File: config.mk
export PLATFORM = asap7
export DESIGN_NAME = cla_slice_scheduler
export DESIGN_NICKNAME = d
export VERILOG_FILES = /design/src/rtl/cla_slice_scheduler.sv
export SDC_FILE = /design/constraint.sdc
export NUM_CORES = 1
export LEC_CHECK = 0
export BUFFER_PORTS_ARGS = -buffer_cell BUFx2_ASAP7_75t_R
export CAP_MARGIN = 5
export CORE_UTILIZATION = 50
export CORNER = TC
export CTS_CLUSTER_SIZE = 12
export DETAILED_ROUTE_END_ITERATION = 6
export PLACE_DENSITY = 0.81
export SLEW_MARGIN = 20
export SYNTH_ARGS = -nofsm -noshare
export SYNTH_HDL_FRONTEND = slang
export SYNTH_SLANG_ARGS = --single-unit
export TNS_END_PERCENT = 1
File: constraint.sdc
# times in ps, capacitances in fF
create_clock -name clk -period 599 [get_ports clk]
set_clock_uncertainty 15 [all_clocks]
set_input_delay 59.9 -clock clk [delete_from_list [all_inputs] [get_ports clk]]
set_output_delay 59.9 -clock clk [all_outputs]
set_load 1 [all_outputs]
File: src/rtl/cla_slice_scheduler.sv
// cla_slice_scheduler: two requesters share one SLICE-bit CLA slice.
// Each WIDTH-bit add runs LSB slice first over NSLICE cycles.
module cla_slice_scheduler #(
  parameter int SLICE = 8,
  parameter int WIDTH = 32,
  localparam int NSLICE = WIDTH / SLICE
) (
  input  logic             clk,
  input  logic             rst,
  input  logic             req0_valid,
  output logic             req0_ready,
  input  logic [WIDTH-1:0] req0_a,
  input  logic [WIDTH-1:0] req0_b,
  input  logic             req0_cin,
  input  logic             req1_valid,
  output logic             req1_ready,
  input  logic [WIDTH-1:0] req1_a,
  input  logic [WIDTH-1:0] req1_b,
  input  logic             req1_cin,
  output logic             rsp_valid,
  input  logic             rsp_ready,
  output logic [WIDTH-1:0] rsp_sum,
  output logic             rsp_cout,
  output logic             rsp_id,
  output logic             busy
);

  localparam int IW = (NSLICE > 1) ? $clog2(NSLICE) : 1;
  localparam logic [IW-1:0] LAST = IW'(NSLICE - 1);

  generate
    if (WIDTH % SLICE != 0) begin : g_width_chk
      $error("WIDTH is not a multiple of SLICE");
    end
  endgenerate

  typedef enum logic [1:0] {IDLE, RUN, DONE} state_t;

  state_t           state;
  logic             last_grant;
  logic [WIDTH-1:0] a_q;
  logic [WIDTH-1:0] b_q;
  logic [WIDTH-1:0] acc;
  logic             carry_q;
  logic             id_q;
  logic [IW-1:0]    idx;

  logic             g0;
  logic             g1;
  logic [SLICE-1:0] sa;
  logic [SLICE-1:0] sb;
  logic [SLICE-1:0] p;
  logic [SLICE-1:0] g;
  logic [SLICE:0]   c;
  logic [SLICE-1:0] ssum;
  logic [WIDTH-1:0] res_nx;

  // Round-robin grant, only offered while idle; ties go away from last_grant.
  always_comb begin
    g0 = 1'b0;
    g1 = 1'b0;
    if (state == IDLE) begin
      g0 = req0_valid & (~req1_valid | last_grant);
      g1 = req1_valid & (~req0_valid | ~last_grant);
    end
  end

  assign req0_ready = g0;
  assign req1_ready = g1;

  // One CLA slice pass over slice idx, merged into the partial result.
  always_comb begin
    sa = a_q[idx*SLICE +: SLICE];
    sb = b_q[idx*SLICE +: SLICE];
    p = sa ^ sb;
    g = sa & sb;
    c = '0;
    c[0] = carry_q;
    for (int i = 0; i < SLICE; i++) begin
      c[i+1] = g[i] | (p[i] & c[i]);
    end
    ssum = p ^ c[SLICE-1:0];
    res_nx = acc;
    res_nx[idx*SLICE +: SLICE] = ssum;
  end

  // Scheduler FSM: accept, run NSLICE passes, present result until taken.
  always_ff @(posedge clk or posedge rst) begin
    if (rst) begin
      state      <= IDLE;
      last_grant <= 1'b1;
      a_q        <= '0;
      b_q        <= '0;
      acc        <= '0;
      carry_q    <= 1'b0;
      id_q       <= 1'b0;
      idx        <= '0;
      rsp_valid  <= 1'b0;
      rsp_sum    <= '0;
      rsp_cout   <= 1'b0;
      rsp_id     <= 1'b0;
      busy       <= 1'b0;
    end else begin
      unique case (state)
        IDLE: begin
          if (g0 | g1) begin
            a_q        <= g1 ? req1_a : req0_a;
            b_q        <= g1 ? req1_b : req0_b;
            carry_q    <= g1 ? req1_cin : req0_cin;
            id_q       <= g1;
            last_grant <= g1;
            idx        <= '0;
            busy       <= 1'b1;
            state      <= RUN;
          end
        end
        RUN: begin
          acc     <= res_nx;
          carry_q <= c[SLICE];
          idx     <= idx + 1'b1;
          if (idx == LAST) begin
            rsp_sum   <= res_nx;
            rsp_cout  <= c[SLICE];
            rsp_id    <= id_q;
            rsp_valid <= 1'b1;
            state     <= DONE;
          end
        end
        DONE: begin
          if (rsp_ready) begin
            rsp_valid <= 1'b0;
            busy      <= 1'b0;
            state     <= IDLE;
          end
        end
        default: begin
          state <= IDLE;
        end
      endcase
    end
  end

endmodule

File: asap7_excerpts/config.mk
# From asap7/config.mk (excerpt)
# A value set with ?= is a default, which the design's own settings replace.
export DONT_USE_CELLS          = *x1p*_ASAP7* *xp*_ASAP7*
export DONT_USE_CELLS          += SDF* ICG*
export MIN_ROUTING_LAYER       ?= M2
export MIN_CLK_ROUTING_LAYER   ?= M4
export MAX_ROUTING_LAYER       ?= M7
File: asap7_excerpts/tech.lef
# From asap7/lef/asap7_tech_1x_201209.lef (excerpt)
LAYER M1
  TYPE ROUTING ;
  DIRECTION VERTICAL ;
  PITCH 0.036 ;
  WIDTH 0.018 ;
END M1
LAYER M2
  TYPE ROUTING ;
  DIRECTION HORIZONTAL ;
  WIDTH 0.018 ;
  PITCH 0.045 0.036 ;
END M2
LAYER M3
  TYPE ROUTING ;
  DIRECTION VERTICAL ;
  PITCH 0.036 ;
  WIDTH 0.018 ;
END M3
LAYER M4
  TYPE ROUTING ;
  DIRECTION HORIZONTAL ;
  PITCH 0.048 ;
  WIDTH 0.024 ;
END M4
LAYER M5
  TYPE ROUTING ;
  DIRECTION VERTICAL ;
  PITCH 0.048 ;
  WIDTH 0.024 ;
END M5
LAYER M6
  TYPE ROUTING ;
  DIRECTION HORIZONTAL ;
  PITCH 0.064 ;
  WIDTH 0.032 ;
END M6
LAYER M7
  TYPE ROUTING ;
  DIRECTION VERTICAL ;
  PITCH 0.064 ;
  WIDTH 0.032 ;
  TYPE ROUTING ;
  DIRECTION VERTICAL ;
END M7
# From asap7/lef/asap7sc7p5t_28_R_1x_220121a.lef (excerpt)
SITE asap7sc7p5t
  CLASS CORE ;
  SIZE 0.054 BY 0.270 ;
END asap7sc7p5t
File: asap7_excerpts/setRC.tcl
# From asap7/setRC.tcl (excerpt)
# kohm/um and fF/um, for estimates until the routed wires are extracted.
set_layer_rc -layer M2 -resistance 4.62311E-02 -capacitance 1.84542E-01
set_layer_rc -layer M3 -resistance 3.63251E-02 -capacitance 1.53955E-01
set_layer_rc -layer M4 -resistance 2.03083E-02 -capacitance 1.89434E-01
set_layer_rc -layer M5 -resistance 1.93005E-02 -capacitance 1.71593E-01
set_layer_rc -layer M6 -resistance 1.18619E-02 -capacitance 1.76146E-01
set_layer_rc -layer M7 -resistance 1.25311E-02 -capacitance 1.47030E-01
set_wire_rc -signal -resistance 3.23151E-02 -capacitance 1.73323E-01
set_wire_rc -clock -resistance 5.13971E-02 -capacitance 1.44549E-01
File: asap7_excerpts/cells.lib
/* Parts of the Liberty data used for synthesis and timing (excerpt, values as in the source).
   Cells: for some kinds of gate, the type with the most total area after synthesis of the first
   run. It also covers part of the worst setup path after layout of the first run. Some of that
   path's arcs have their delay table, in full. Where several tables fit an arc's edges, the slowest
   sets its delay; tables that set no delay on this path are left out. Further tables are examples,
   with their first few index points only. Units and nominal conditions, the same in each file, are
   given once. Other cells, attributes and tables are omitted. */
/* asap7/lib/NLDM/asap7sc7p5t_AO_RVT_TT_nldm_211120.lib.gz */
library (asap7sc7p5t_AO_RVT_TT_nldm_211120) {
  delay_model : table_lookup;
  capacitive_load_unit (1,ff);
  leakage_power_unit : "1pW";
  time_unit : "1ps";
  voltage_unit : "1V";
  nom_temperature : 25;
  nom_voltage : 0.7;
  operating_conditions (PVT_0P7V_25C) {
    process : 1;
    temperature : 25;
    voltage : 0.7;
  }
  cell (AO21x1_ASAP7_75t_R) {
    area : 0.08748;
    leakage_power () {
      value : 121.333;
    }
    pin (Y) {
      direction : output;
      function : "(A1 * A2) + (B)";
    }
    pin (A1) {
      direction : input;
      capacitance : 0.556025;
    }
    pin (A2) {
      direction : input;
      capacitance : 0.57002;
    }
    pin (B) {
      direction : input;
      capacitance : 0.570737;
    }
  }
}
/* asap7/lib/NLDM/asap7sc7p5t_OA_RVT_TT_nldm_211120.lib.gz */
library (asap7sc7p5t_OA_RVT_TT_nldm_211120) {
  cell (OA22x2_ASAP7_75t_R) {
    area : 0.1458;
    leakage_power () {
      value : 190.833;
    }
    pin (Y) {
      direction : output;
      function : "(A1 * B1) + (A1 * B2) + (A2 * B1) + (A2 * B2)";
    }
    pin (A1) {
      direction : input;
      capacitance : 0.547235;
    }
    pin (A2) {
      direction : input;
      capacitance : 0.585863;
    }
    pin (B1) {
      direction : input;
      capacitance : 0.500152;
    }
    pin (B2) {
      direction : input;
      capacitance : 0.554659;
    }
  }
}
/* asap7/lib/NLDM/asap7sc7p5t_SEQ_RVT_TT_nldm_220123.lib */
library (asap7sc7p5t_SEQ_RVT_TT_nldm_220123) {
  power_lut_template (passive_power_template_7x1) {
    variable_1 : input_transition_time;
  }
  cell (DFFASRHQNx1_ASAP7_75t_R) {
    area : 0.37908;
    leakage_power () {
      value : 288.555;
    }
    pin (QN) {
      direction : output;
      function : "IQN";
    }
    pin (CLK) {
      direction : input;
      capacitance : 0.462899;
      internal_power () {
        when : "(!D * !RESETN * !SETN * !QN)";
        rise_power (passive_power_template_7x1) {
          index_1 ("5, 10");
          values ( \
            "0.267014, 0.264108" \
          );
        }
      }
    }
    pin (D) {
      direction : input;
      capacitance : 0.561679;
    }
    pin (RESETN) {
      direction : input;
      capacitance : 0.73979;
    }
    pin (SETN) {
      direction : input;
      capacitance : 1.07945;
    }
    ff (IQN,IQNN) {
      clear : "!SETN";
      clocked_on : "CLK";
      next_state : "!D";
      preset : "!RESETN";
    }
  }
}
/* asap7/lib/NLDM/asap7sc7p5t_SIMPLE_RVT_TT_nldm_211120.lib.gz */
library (asap7sc7p5t_SIMPLE_RVT_TT_nldm_211120) {
  lu_table_template (delay_template_7x7_x1) {
    variable_1 : input_net_transition;
    variable_2 : total_output_net_capacitance;
  }
  cell (FAx1_ASAP7_75t_R) {
    area : 0.20412;
    pin (CON) {
      direction : output;
      function : "(!A * !B) + (!A * !CI) + (!B * !CI)";
      timing () {
        related_pin : "B";
        timing_sense : negative_unate;
        timing_type : combinational;
        when : "(!A * CI)";
        cell_rise (delay_template_7x7_x1) {
          index_1 ("5, 10, 20, 40, 80, 160, 320");
          index_2 ("0.72, 1.44, 2.88, 5.76, 11.52, 23.04, 46.08");
          values ( \
            "20.7294, 26.5292, 37.8687, 60.2859, 104.902, 193.974, 371.953", \
            "22.0323, 27.8644, 39.2851, 61.7625, 106.419, 195.523, 373.518", \
            "25.1712, 31.0582, 42.4856, 65.0766, 109.92, 198.8, 376.758", \
            "31.3969, 37.3889, 48.8179, 71.462, 115.987, 204.983, 383.017", \
            "40.8673, 48.7859, 62.1696, 84.9943, 129.449, 218.753, 396.811", \
            "53.9354, 64.2032, 82.0379, 110.416, 156.685, 245.6, 424.186", \
            "71.8345, 85.1595, 108.977, 146.849, 206.758, 299.772, 477.498" \
          );
        }
      }
    }
    pin (SN) {
      direction : output;
      function : "(A * B * !CI) + (A * !B * CI) + (!A * B * CI) + (!A * !B * !CI)";
    }
    pin (A) {
      direction : input;
      capacitance : 1.82696;
    }
    pin (B) {
      direction : input;
      capacitance : 1.99671;
    }
    pin (CI) {
      direction : input;
      capacitance : 1.49446;
    }
  }
  cell (NAND2x1_ASAP7_75t_R) {
    area : 0.08748;
    leakage_power () {
      value : 91.2355;
    }
    pin (Y) {
      direction : output;
      function : "(!A) + (!B)";
      timing () {
        related_pin : "B";
        timing_sense : negative_unate;
        timing_type : combinational;
        cell_fall (delay_template_7x7_x1) {
          index_1 ("5, 10, 20, 40, 80, 160, 320");
          index_2 ("0.72, 1.44, 2.88, 5.76, 11.52, 23.04, 46.08");
          values ( \
            "6.5223, 8.65977, 12.8212, 21.0656, 37.5115, 70.413, 136.198", \
            "8.14373, 10.2745, 14.4145, 22.6994, 39.1016, 72.107, 137.834", \
            "10.2158, 13.1088, 17.7457, 25.9856, 42.3784, 75.3163, 141.036", \
            "12.9037, 16.8992, 23.1671, 32.7547, 49.335, 82.1571, 147.899", \
            "15.9811, 21.3879, 30.0204, 43.0511, 62.8081, 95.4389, 161.352", \
            "19.2702, 26.6206, 38.4652, 56.308, 82.4591, 122.475, 188.335", \
            "21.6028, 31.7518, 47.6553, 72.2157, 108.6, 161.703, 241.635" \
          );
        }
      }
    }
    pin (A) {
      direction : input;
      capacitance : 0.990183;
    }
    pin (B) {
      direction : input;
      capacitance : 0.990331;
    }
  }
  cell (NOR2x1_ASAP7_75t_R) {
    area : 0.08748;
    leakage_power () {
      value : 82.0628;
    }
    pin (Y) {
      direction : output;
      function : "(!A * !B)";
    }
    pin (A) {
      direction : input;
      capacitance : 1.00136;
    }
    pin (B) {
      direction : input;
      capacitance : 1.01718;
    }
  }
}
# The excerpt's cells in the synthesized netlist of the first run
[synth_cell_usage]
columns = ["cell", "count", "total_area_um2"]
rows = [
  ["DFFASRHQNx1", 131, 49.659],
  ["OA22x2", 64, 9.331],
  ["AO21x1", 83, 7.261],
  ["NOR2x1", 65, 5.686],
  ["NAND2x1", 45, 3.937],
  ["FAx1", 8, 1.633],
  ["types not in the excerpt (23)", 284, 25.121],
  ["total", 680, 102.629],
]

# Cell delays on the worst setup path of the routed design of the first run
# Extracted parasitics: loads include the wires, and delays are computed at the effective capacitance, not at the whole load.
[layout_launch]
kind = "flip-flop to flip-flop"
launch_clock_arrival_ps = 82.5
[layout_arcs]
columns = ["cell", "pins", "edge_in_out", "input_wire_delay_ps", "in_slew_ps", "fanout", "output_load_fF", "arc_delay_ps"]
rows = [
  ["DFFASRHQNx1", "CLK -> QN", "rise -> rise", 0.0, 14.4, 1, 1.42, 59.5],
  ["BUFx6f", "A -> Y", "rise -> rise", 0.1, 26.0, 11, 9.13, 25.7],
  ["BUFx4f", "A -> Y", "rise -> rise", 1.5, 19.2, 21, 15.48, 33.2],
  ["NAND2x1", "B -> Y", "rise -> fall", 1.4, 40.8, 1, 0.57, 12.1],
  ["OA211x2", "B -> Y", "fall -> fall", 0.1, 13.6, 1, 0.77, 36.1],
  ["AO21x1", "B -> Y", "fall -> fall", 0.1, 13.1, 1, 2.25, 28.7],
  ["FAx1", "B -> CON", "fall -> rise", 0.2, 20.8, 1, 0.75, 25.7],
  ["INVx1", "A -> Y", "rise -> fall", 0.1, 35.4, 1, 1.62, 17.5],
  ["FAx1", "CI -> CON", "fall -> rise", 0.1, 19.6, 1, 0.77, 23.4],
  ["INVx1", "A -> Y", "rise -> fall", 0.1, 35.7, 1, 1.61, 17.5],
  ["FAx1", "CI -> CON", "fall -> rise", 0.2, 19.7, 1, 0.66, 22.5],
  ["INVx1", "A -> Y", "rise -> fall", 0.0, 34.3, 1, 1.54, 17.0],
  ["FAx1", "CI -> CON", "fall -> rise", 0.1, 18.8, 1, 0.67, 22.3],
  ["INVx1", "A -> Y", "rise -> fall", 0.0, 34.2, 1, 1.63, 17.3],
  ["FAx1", "CI -> CON", "fall -> rise", 0.1, 19.4, 1, 0.66, 22.4],
  ["INVx1", "A -> Y", "rise -> fall", 0.0, 34.3, 1, 1.69, 17.6],
  ["FAx1", "CI -> CON", "fall -> rise", 0.1, 19.8, 1, 0.67, 22.6],
  ["INVx1", "A -> Y", "rise -> fall", 0.0, 34.4, 1, 1.55, 17.0],
  ["FAx1", "CI -> CON", "fall -> rise", 0.1, 18.9, 2, 2.27, 35.2],
  ["FAx1", "CON -> SN", "rise -> fall", 0.0, 58.5, 1, 0.74, 21.0],
  ["BUFx3", "A -> Y", "fall -> fall", 0.1, 27.1, 3, 2.39, 25.6],
  ["AND3x1", "B -> Y", "fall -> fall", 0.3, 10.8, 1, 1.35, 18.9],
  ["AOI21x1", "B -> Y", "fall -> rise", 0.1, 13.8, 1, 0.86, 13.5],
]
[layout_path_end]
t_arrival_ps = 640.0
t_required_ps = 643.2
setup_slack_ps = 3.3

==> qor.csv, run 1 <==
stage,metric,value,unit
global_routing,first-pass GRT wire length,3630,um
synth,Synth Cell Area,103,um^2
worst_setup_path,CP arrival,640,ps
placed_design,DP Area,121,um^2
worst_setup_path,critical path class,reg2reg,
cells_and_area,Layout fillers,966,
placed_design,DPL Wire Length,1660,um
route,WL M4,285,um
route,vias per cell,6.50,
clock_network,cts bufs inserted,17,
clock_network,root buffer cell,BUFx4,
worst_setup_path,Worst Setup SP,idx[0],
worst_setup_path,FF-to-FF setup slack,3,ps
placed_design,global placement routability congestion,0.587,
synth,post-synth cell types,29,
route,Antenna Nets Post-Route,0,
cells_and_area,Layout Cells excl Fill,1216,
cells_and_area,area grow syn2layout,32.9,%
min_path,path type of the worst min-delay path,in2reg,
cells_and_area,Ant. Diodes,0,
sta,setup TNS,0,ps
synth,Post-Syn Instances,680,
sta,Slew HR,19.5,%
synth,Synth Flop Type,DFFASRHQNx1,
route,First-pass DRT Iterations,4,
route,DR vias,7908,
synth,Post-synth ARST share,100,%
global_routing,GRT Total Usage,10.6,%
sta,crit share post-route,99.5,%
global_routing,vias in the first global route,7476,
sta,final hold viol count,0,
status,status,finished clean,
sta,final setup fails,0,
cells_and_area,"commonest non-fill, non-tap cells in the layout","300 x BUFx2, 131 x DFFASRHQNx1, 131 x TIEHIx1",
placed_design,post-place setup slack,-9.25,ps
clock_network,H-tree level count,4,
min_path,hold wc startpoint,req1_b[23],
worst_setup_path,CP required,643,ps
worst_setup_path,CP Launch Type,flop,
route,DR WL M3,1220,um
job,Max Cap Violations,0,
worst_setup_path,R2R Path Start,idx[0],
clock_network,clk buf depth,2,
clock_network,clock sink total,131,
global_routing,largest net degree at the start of global routing,98,
sta,post-layout min period,596,ps
cells_and_area,"commonest non-fill, non-tap cell in the layout",BUFx2,
sta,post-route setup slack,3.27,ps
floorplanning,core box area,200,um^2
synth,sequential share of the synthesized area,48.4,%
clock_network,"Clk Latency, worst-skew pair",83,ps
worst_setup_path,crit path max fanout,21,
sta,final slew viol count,0,
worst_setup_path,CP Capture Type,flop,
power_and_ir_drop,Leak Pwr,96.1,nW
route,final WL,2380,um
floorplanning,Initial Utilization,51.3,%
cells_and_area,final core utilization,68.1,%
floorplanning,number of cell rows,52,
clock_network,"Reg clk slew, reported paths",15,ps
floorplanning,die outline width,16.3,um
synth,Syn. warnings,1,
route,DRC viols,0,
synth,#FFs+latches synth,131,
global_routing,GRT overflow,0,
floorplanning,die area,267,um^2
sta,RSZ-0062 raised after global routing,yes,
sta,Max Fclk,1.68,GHz
clock_network,CTS tree,done,
placed_design,PortBufs,172,
floorplanning,# IOs,173,
route,initial drt markers,293,
cells_and_area,fin nets,1242,
route,WL M2,778,um
synth,"Avg Cell Area, Syn",0.151,um^2
sta,Worst-Margin Slew,258,ps
placed_design,# placed instances,1055,
cells_and_area,post-route cell area,136,um^2
power_and_ir_drop,cell area power density,13500,nW/um^2
floorplanning,Die Height,16.3,um
cells_and_area,share of cells above drive strength 1,45.8,%
power_and_ir_drop,peak supply drop,6.93,mV
route,routed len/inst,1.95,um
==> worst max-delay path, cell delays in order, from the launching register on <==
cell         delay, ps
DFFASRHQNx1         60
BUFx6f              26
BUFx4f              33
NAND2x1             12
OA211x2             36
AO21x1              29
FAx1                26
INVx1               18
FAx1                23
INVx1               18
FAx1                23
INVx1               17
FAx1                22
INVx1               17
FAx1                22
INVx1               18
FAx1                23
INVx1               17
FAx1                56
BUFx3               26
AND3x1              19
AOI21x1             14
==> cell type report <==
class / count / area, um^2 / area share (%)
Sequential cell: 131 / 49.7 / 36.4
Inverter: 67 / 2.99 / 2.19
Clock inverter: 5 / 0.408 / 0.299
Tap cell: 104 / 3.03 / 2.22
Clock buffer: 27 / 4.96 / 3.63
Multi-Input combinational cell: 429 / 45.0 / 33.0
Timing Repair Buffer: 322 / 24.6 / 18.0
Tie cell: 131 / 5.73 / 4.20
==> layer usage <==
layer,vias up,track usage (%),share of wire [%]
M5,0,3.34,4.0
M6,0,0,0
M3,607,21.4,51
M4,104,3.75,12
M1,2973,-,-
M2,4224,23.6,33
M7,-,0,0
==> cells in the mapped netlist, drive strengths merged, types with 2 or more instances <==
cell	instances	area, um^2
AND3	14	1.22
OR3	2	0.175
OA211	16	1.87
NAND2	46	4.08
OA22	64	9.33
BUF	52	4.97
NOR2	66	5.83
AO21	83	7.26
OR2	16	1.40
AOI21	33	3.85
FA	8	1.63
DFFASRHQN	131	49.7
INV	67	2.95
OAI21	21	2.45
AND2	28	2.45
OA21	26	2.65
OR4	2	0.204
==> path summary, 6_finish.rpt <==
| check | end | depth (start not counted) |
|---|---|---|
| max | acc[7] | 21 |
| min | b_q[23] | 3 |
| max reg2reg | acc[7] | 21 |
| min reg2reg | busy | 1 |
| max in group asynchronous | b_q[16] | 6 |
| min in group asynchronous | rsp_sum[3] | 4 |
==> what timing repair did <==
item | CTS | global route
pin swaps | 1 | 1
setup endpoints to repair | 4 | 4
setup buffers | 1 | 1
resized for setup | 2 | 0
hold buffers | 77 | 48
endpoints found under the hold margin | 65 | 69
==> logic make-up after synthesis <==
logic type                 after synthesis  synth area share [%]
buffers and inverters                  119                  7.71
other                                    1                0.0426
adders and majority gates                8                  1.59
DFF                                    131                  48.4
and+or+nand+nor                        175                  15.1
AOI/OAI and AO/OA                      246                  27.2
==> through the flow <==
step                      total power [W]  hold slack, ps
final                             0.00184            3.57
after global routing              0.00191         -0.0960
after CTS                         0.00183           0.132
after detailed placement          0.00154            42.5
after global placement            0.00153            42.2
after floorplan                   0.00134            39.8
==> report_power, final <==
part	total, W	switching, W	internal, W	leakage [nW]
registers	0.000575	0.000102	0.000473	24.3
clock network	0.000274	0.000104	0.000171	7.71
logic	0.000994	0.000493	0.000500	64.1
==> registers in the layout, indices dropped and copies added, names as in the netlist <==
register	count
last_grant	1
rsp_valid	1
rsp_cout	1
carry_q	1
rsp_id	1
state	2
a_q	32
rsp_sum	32
busy	1
acc	24
b_q	32
idx	2
id_q	1
No activity file was read; power rests on OpenSTA's default activity.
==> run 2: changes to the inputs <==
--- a/config.mk
+++ b/config.mk
@@ -5,13 +5,14 @@
 export SDC_FILE = /design/constraint.sdc
 export NUM_CORES = 1
 export LEC_CHECK = 0
+export ABC_AREA = 1
 export BUFFER_PORTS_ARGS = -buffer_cell BUFx2_ASAP7_75t_R
 export CAP_MARGIN = 5
-export CORE_UTILIZATION = 50
+export CORE_UTILIZATION = 51
 export CORNER = TC
 export CTS_CLUSTER_SIZE = 12
 export DETAILED_ROUTE_END_ITERATION = 6
-export PLACE_DENSITY = 0.81
+export PLACE_DENSITY = 0.82
 export SLEW_MARGIN = 20
 export SYNTH_ARGS = -nofsm -noshare
 export SYNTH_HDL_FRONTEND = slang
==> qor.csv, run 2 <==
stage,metric,value,unit,change
placed_design,DP Area,133,um^2,+9.7%
worst_setup_path,worst reg2reg path depth,24,,+14%
min_path,path type of the worst min-delay path,in2reg,,
synth,Post-synth ARST share,100,%,unchanged
status,failing checks,setup timing,,
synth,simple logic cell fraction of the synthesized area,19.1,%,+4.1 points
sta,post-layout min period,653,ps,+57.4 ps
sta,RSZ-0062 raised after global routing,yes,,
global_routing,vias in the first global route,9027,,+21%
placed_design,post-place setup slack,-73.8,ps,-64.5 ps
floorplanning,Die Height,16.9,um,+3.5%
route,routed len/inst,1.92,um,-1.9%
synth,Synth Cell Area,113,um^2,+10%
synth,area share of the largest cell type after synthesis,43.9,%,-4.5 points
route,DR vias,9414,,+19%
cells_and_area,register area,49.7,um^2,unchanged
synth,post-synthesis xor/xnor area fraction,0,%,unchanged
worst_setup_path,Worst Setup SP,idx[0],,
synth,top-count cell post-synth,DFFASRHQNx1,,
worst_setup_path,crit path capture,rsp_sum[15],,
synth,top post-synthesis cells by count,"131 x DFFASRHQNx1, 128 x INVx1, 102 x NAND2x1",,
global_routing,first-pass GRT wire length,4450,um,+22%
sta,setup TNS,-296,ps,-296 ps
power_and_ir_drop,Sw Ratio,42.3,%,+4.4 points
sta,final hold viol count,0,,unchanged
power_and_ir_drop,power share of the combinational group,63.3,%,+9.4 points
route,First-pass DRT Iterations,4,,unchanged
floorplanning,number of cell rows,54,,+3.8%
worst_setup_path,RR Endpoint,rsp_sum[15],,
cells_and_area,area of the multi-input gates,53.2,um^2,+18%
floorplanning,die area,286,um^2,+7.1%
synth,Synth Flop Type,DFFASRHQNx1,,
global_routing,M2 usage,25.5,%,+1.9 points
global_routing,GRT overflow,0,,unchanged
floorplanning,die outline width,16.9,um,+3.5%
synth,#FFs+latches synth,131,,unchanged
route,Antenna Nets Post-Route,0,,unchanged
sta,post-route setup slack,-54.2,ps,-57.4 ps
cells_and_area,fin nets,1494,,+20%
floorplanning,# IOs,173,,unchanged
sta,Hold Slack,2.82,ps,-0.747 ps
floorplanning,core box area,217,um^2,+8.2%
sta,final setup fails,9,,+9
global_routing,largest net degree at the start of global routing,97,,-1.0%
clock_network,"Reg clk slew, reported paths",14,ps,about the same
route,DRC viols,0,,unchanged
synth,"Avg Cell Area, Syn",0.134,um^2,-11%
clock_network,cts bufs inserted,17,,unchanged
cells_and_area,"commonest non-fill, non-tap cells in the layout","386 x BUFx2, 131 x DFFASRHQNx1, 131 x TIEHIx1",,
clock_network,H-tree level count,4,,unchanged
cells_and_area,Ant. Diodes,0,,unchanged
worst_setup_path,CP required,647,ps,+4 ps
power_and_ir_drop,Sequential Power Share,24.1,%,-7.1 points
synth,largest family of logic cells by synthesized area,compound AO/OA/AOI/OAI gates,,
power_and_ir_drop,Psw,0.000930,W,+33%
global_routing,M4 Track Usage GR,4.07,%,+0.32 points
placed_design,global placement routability congestion,0.583,,-0.68%
power_and_ir_drop,peak supply drop,6.77,mV,-2.3%
worst_setup_path,R2R Path Start,idx[0],,
placed_design,DPL Wire Length,1860,um,+12%
synth,Yosys top cell by area,DFFASRHQNx1,,
cells_and_area,"commonest non-fill, non-tap cell in the layout",BUFx2,,
synth,sequential share of the synthesized area,43.9,%,-4.5 points
worst_setup_path,critical path class,reg2reg,,
worst_setup_path,crit path max fanout,4,,-81%
clock_network,clock sink total,131,,unchanged
power_and_ir_drop,Power Internal,0.00127,W,+11%
sta,Max Fclk,1.53,GHz,-8.8%
route,final WL,2820,um,+19%
worst_setup_path,FF-to-FF setup slack,-54,ps,-57 ps
global_routing,GRT Total Usage,12.2,%,+1.6 points
synth,post-synth cell types,24,,-17%
cells_and_area,area grow syn2layout,36.8,%,
synth,Post-Syn Instances,843,,+24%
power_and_ir_drop,Leak Pwr,108,nW,+12%
min_path,hold wc startpoint,req0_a[13],,
clock_network,CTS tree,done,,
cells_and_area,share of cells above drive strength 1,37.4,%,-8.4 points
job,Max Cap Violations,0,,unchanged
cells_and_area,top flop regs,"a_q: 32 flops, b_q: 32 flops, rsp_sum: 32 flops",,
clock_network,"Clk Latency, worst-skew pair",85,ps,+2 ps
placed_design,# placed instances,1223,,+16%
placed_design,PortBufs,172,,unchanged
sta,Slew HR,23.8,%,+4.3 points
cells_and_area,post-route cell area,155,um^2,+14%
cells_and_area,Layout fillers,1016,,+5.2%
status,status,"complete, but fails checks",,
route,initial drt markers,159,,-46%
cells_and_area,Layout Cells excl Fill,1472,,+21%
sta,final slew viol count,0,,unchanged
power_and_ir_drop,cell area power density,14200,nW/um^2,+5.0%
worst_setup_path,CP arrival,702,ps,+62 ps
clock_network,clk buf depth,2,,unchanged
clock_network,root buffer cell,BUFx4,,
power_and_ir_drop,Clock power frac,12.6,%,-2.3 points
global_routing,GRT Max-Usage Layer,M3,,
worst_setup_path,CP Launch Type,flop,,
floorplanning,Initial Utilization,52.3,%,+1.0 points
sta,crit share post-route,109,%,+9.6 points
synth,Synth area leaders,"DFFASRHQNx1 44%, AOI21x1 9.3%, NAND2x1 7.9%",,
route,vias per cell,6.40,,-1.7%
worst_setup_path,CP Capture Type,flop,,
synth,Compound-Gate Fraction of Synth Area,26.3,%,-0.88 points
sta,Worst-Margin Slew,244,ps,-13.9 ps
global_routing,M3 Track Usage GR,26.3,%,+4.9 points
synth,adder-cell area share of the yosys netlist,1.44,%,-0.15 points
synth,Syn. warnings,1,,unchanged
## run 2: cell count changes after synthesis, sizes merged, moves of 23 or more
| cell | previous run | this run |
|---|---|---|
| AO21 | 83 | 60 |
| NAND2 | 46 | 102 |
| OA22 | 64 | 0 |
| AOI21 | 33 | 90 |
| NOR2 | 66 | 100 |
| INV | 67 | 131 |
| OAI21 | 21 | 72 |
## run 2: layout make-up
class / count / share of cell area (%)
tie: 131 / 3.70
inverter: 131 / 3.79
clock inverter: 5 / 0.264
timing repair buffer: 416 / 20.6
clock buffer: 27 / 3.20
tap: 108 / 2.03
sequential: 131 / 32.1
multi-input combinational: 523 / 34.4
## run 2: per-layer routing
layer | wire, um | up-vias
M7 | 0 | -
M6 | 0 | 0
M5 | 116 | 0
M4 | 329 | 125
M3 | 1500 | 686
M2 | 874 | 5073
M1 | - | 3530
## run 2: worst max-delay path: stages (launching register included)
cell,delay (ps)
DFFASRHQNx1,80
INVx3,19
NOR2x2,12
AO22x1,28
AO21x1,28
FAx1,26
INVx1,18
FAx1,23
INVx1,17
FAx1,22
INVx1,17
FAx1,23
INVx1,17
FAx1,24
INVx1,18
FAx1,23
INVx1,18
FAx1,24
INVx1,17
FAx1,56
BUFx3,27
AND3x1,17
AO21x1,28
NAND2x1,13
OA21x2,24
## run 2: power by group through the flow
stage | Combinational, W | Sequential (W) | Clock (W)
4_1_cts | 0.00136 | 0.000529 | 0.000276
3_5_place_dp | 0.00123 | 0.000535 | 0
3_3_place_gp | 0.00121 | 0.000533 | 0
6_report | 0.00139 | 0.000530 | 0.000276
5_1_grt | 0.00145 | 0.000536 | 0.000285
2_1_floorplan | 0.000989 | 0.000521 | 0
## run 2: worst min-delay path by stage
stage / slack (ps) / cells past startpoint / endpoint
floorplan: 52 / 2 / id_q
global placement: 54 / 2 / rsp_valid
detailed placement: 55 / 2 / id_q
CTS: 0.08 / 4 / a_q[18]
global route: -0.2 / 4 / a_q[21]
finish: 3 / 4 / a_q[13]
## run 2: stage by stage
stage | power [W] | utilization, %
after global routing | 0.00228 | 71.5
final | 0.00220 | 71.5
after detailed placement | 0.00176 | 61.3
after global placement | 0.00174 | 61.3
after floorplan | 0.00151 | -
after CTS | 0.00216 | 70.5
## run 2: cells by family after synthesis
logic type / after synthesis
AOI/OAI and AO/OA: 272
adders and majority gates: 8
buffers and inverters: 188
DFF: 131
other: 1
and+or+nand+nor: 243
## run 2: timing repair
item | 4_1_cts | 5_1_grt
setup endpoints to repair | 9 | 14
pin swaps | 3 | 1
resized for setup | 2 | 1
hold buffers | 197 | 14
cloned | 0 | 0
setup buffers | 2 | 2
hold endpoints to repair | 64 | 53
==> run 3: changes to the inputs <==
--- a/config.mk
+++ b/config.mk
@@ -12,6 +12,7 @@
 export CORNER = TC
 export CTS_CLUSTER_SIZE = 12
 export DETAILED_ROUTE_END_ITERATION = 6
+export MAX_ROUTING_LAYER = M5
 export PLACE_DENSITY = 0.82
 export SLEW_MARGIN = 20
 export SYNTH_ARGS = -nofsm -noshare
==> qor.csv, run 3 (synthesis results as in run 2) <==
stage,metric,value,unit,change
sta,final setup fails,9,,unchanged
global_routing,first-pass GRT wire length,4480,um,+0.81%
clock_network,root buffer cell,BUFx4,,
status,status,"complete, but fails checks",,
power_and_ir_drop,Leak Pwr,110,nW,+2.2%
route,initial drt markers,204,,+28%
placed_design,DPL Wire Length,1860,um,-0.21%
sta,final slew viol count,0,,unchanged
floorplanning,Die Height,16.9,um,unchanged
worst_setup_path,CP arrival,701,ps,about the same
sta,RSZ-0062 raised after global routing,yes,,
cells_and_area,share of cells above drive strength 1,38.7,%,+1.3 points
worst_setup_path,crit path max fanout,4,,unchanged
worst_setup_path,"Largest stage delay, worst path",80,ps,about the same
sta,crit share post-route,109,%,about the same
sta,Slew HR,41.0,%,+17 points
clock_network,CTS tree,done,,
status,failing checks,setup timing,,
route,Antenna Nets Post-Route,0,,unchanged
sta,post-route setup slack,-53.8,ps,+0.389 ps
worst_setup_path,worst reg2reg path depth,24,,unchanged
power_and_ir_drop,Clock power frac,11.8,%,-0.8 points
cells_and_area,top flop regs,"a_q: 32 flops, b_q: 32 flops, rsp_sum: 32 flops",,
cells_and_area,"commonest non-fill, non-tap cell in the layout",BUFx2,,
floorplanning,core box area,217,um^2,unchanged
sta,post-layout min period,653,ps,-0.389 ps
floorplanning,die area,286,um^2,unchanged
route,vias per cell,6.24,,-2.5%
worst_setup_path,Slowest cell on crit path,DFFASRHQNx1,,
worst_setup_path,FF-to-FF setup slack,-54,ps,about the same
worst_setup_path,Buffers & Inverters on Critical Path,9,,unchanged
cells_and_area,area grow syn2layout,38.5,%,
placed_design,PortBufs,172,,unchanged
job,Max Cap Violations,0,,unchanged
route,final WL,2830,um,+0.46%
cells_and_area,final core utilization,72.4,%,+0.93 points
global_routing,vias in the first global route,9252,,+2.5%
clock_network,clk buf depth,2,,unchanged
floorplanning,# IOs,173,,unchanged
route,DRC viols,0,,unchanged
power_and_ir_drop,power share of the combinational group,63.8,%,+0.5 points
worst_setup_path,CP Capture Type,flop,,
power_and_ir_drop,cell area power density,13900,nW/um^2,-2.3%
min_path,hold path endpoint,carry_q,,
worst_setup_path,CP required,647,ps,about the same
min_path,hold wc startpoint,req0_cin,,
power_and_ir_drop,Power Internal,0.00125,W,-1.5%
power_and_ir_drop,peak supply drop,7.56,mV,+12%
placed_design,global placement routability congestion,0.616,,+5.7%
floorplanning,die outline width,16.9,um,unchanged
global_routing,largest net degree at the start of global routing,97,,unchanged
worst_setup_path,Top delay family on crit path,adder cells,,
floorplanning,number of cell rows,54,,unchanged
power_and_ir_drop,Sequential Power Share,24.4,%,+0.3 points
worst_setup_path,CP Launch Type,flop,,
clock_network,cts bufs inserted,17,,unchanged
power_and_ir_drop,Psw,0.000927,W,-0.31%
cells_and_area,Ant. Diodes,0,,unchanged
clock_network,H-tree level count,4,,unchanged
floorplanning,Initial Utilization,52.3,%,unchanged
power_and_ir_drop,Sw Ratio,42.6,%,+0.30 points
cells_and_area,"commonest non-fill, non-tap cells in the layout","415 x BUFx2, 131 x DFFASRHQNx1, 131 x TIEHIx1",,
worst_setup_path,CP most frequent cell,FAx1,,
worst_setup_path,critical path class,reg2reg,,
min_path,path type of the worst min-delay path,in2reg,,
global_routing,GRT overflow,0,,unchanged
clock_network,"Reg clk slew, reported paths",14,ps,about the same
min_path,WHS Path Cells,5,,+1
route,First-pass DRT Iterations,4,,unchanged
route,DR vias,9361,,-0.56%
global_routing,GRT Total Usage,15.9,%,+3.8 points
placed_design,post-place setup slack,-68.5,ps,+5.34 ps
cells_and_area,fin nets,1524,,+2.0%
sta,final hold viol count,0,,unchanged
route,routed len/inst,1.89,um,-1.5%
worst_setup_path,CP Cell Sequence,INVx3 > NOR2x2 > AO22x1 > AO21x1 > FAx1 > INVx1 > FAx1 > INVx1 > FAx1 > INVx1 > FAx1 > INVx1 > FAx1 > INVx1 > FAx1 > INVx1 > FAx1 > INVx1 > FAx1 > BUFx3 > AND3x1 > AO21x1 > NAND2x1 > OA21x2,,
sta,Worst-Margin Slew,189,ps,-55.0 ps
clock_network,"Clk Latency, worst-skew pair",85,ps,about the same
clock_network,clock sink total,131,,unchanged
sta,Max Fclk,1.53,GHz,about the same
worst_setup_path,R2R Path Start,idx[0],,
worst_setup_path,RR Endpoint,rsp_sum[15],,
==> run 3: worst max path at each step <==
stage | endpoint | start | cells after the start
2_1_floorplan | rsp_sum[7] | idx[0] | 25
5_1_grt | rsp_sum[15] | idx[0] | 24
3_3_place_gp | rsp_sum[7] | idx[0] | 22
6_report | rsp_sum[15] | idx[0] | 24
3_5_place_dp | rsp_sum[15] | idx[0] | 22
4_1_cts | rsp_sum[15] | idx[0] | 24
==> run 3: final cells by class <==
type / count / area, um^2
Sequential cell: 131 / 49.7
Clock buffer: 24 / 4.37
Clock inverter: 7 / 0.554
Inverter: 131 / 5.88
Multi-Input combinational cell: 523 / 53.2
Timing Repair Buffer: 446 / 34.4
Fill cell: 932 / 59.7
Tap cell: 108 / 3.15
Tie cell: 131 / 5.73
==> run 3: what timing repair did <==
action | CTS | global route
setup endpoints to repair | 9 | 13
setup buffers | 2 | 0
hold buffers | 228 | 12
hold endpoints to repair | 64 | 24
pin swaps | 2 | 1
resized for setup | 2 | 1
==> run 3: worst register-to-register path, stage by stage (launching register included) <==
cell and delay (ps):
DFFASRHQNx1 80, INVx3 20, NOR2x2 13, AO22x1 29, AO21x1 28, FAx1 26
INVx1 17, FAx1 22, INVx1 17, FAx1 22, INVx1 17, FAx1 23
INVx1 17, FAx1 23, INVx1 17, FAx1 23, INVx1 19, FAx1 25
INVx1 17, FAx1 56, BUFx3 26, AND3x1 17, AO21x1 27, NAND2x1 13
OA21x2 24
==> run 3: metal layers <==
layer	vias up	wire length, um	global-route usage [%]
M7	-	0	-
M6	0	0	-
M5	0	120	3.67
M4	125	312	3.50
M3	691	1520	26.6
M2	4955	881	25.8
M1	3590	-	-
==> run 3: through the flow <==
step	total power [W]	TNS (ps)	instance area [um^2]	std cells	hold slack, ps
after detailed placement	0.00176	-405	133	1224	53.8
after global placement	0.00175	-327	133	1224	53.7
after CTS	0.00215	-327	155	1485	0.0623
after global routing	0.00225	-633	157	1501	0.0444
after floorplan	0.00151	-336	119	973	52.0
final	0.00217	-293	157	1501	3.17
==> run 3: power groups by stage <==
stage | Clock (W) | Combinational, W | Sequential, W
after floorplan | 0 | 0.000989 | 0.000521
after global placement | 0 | 0.00121 | 0.000533
after detailed placement | 0 | 0.00123 | 0.000535
after CTS | 0.000258 | 0.00137 | 0.000530
after global routing | 0.000266 | 0.00145 | 0.000536
final | 0.000257 | 0.00139 | 0.000531
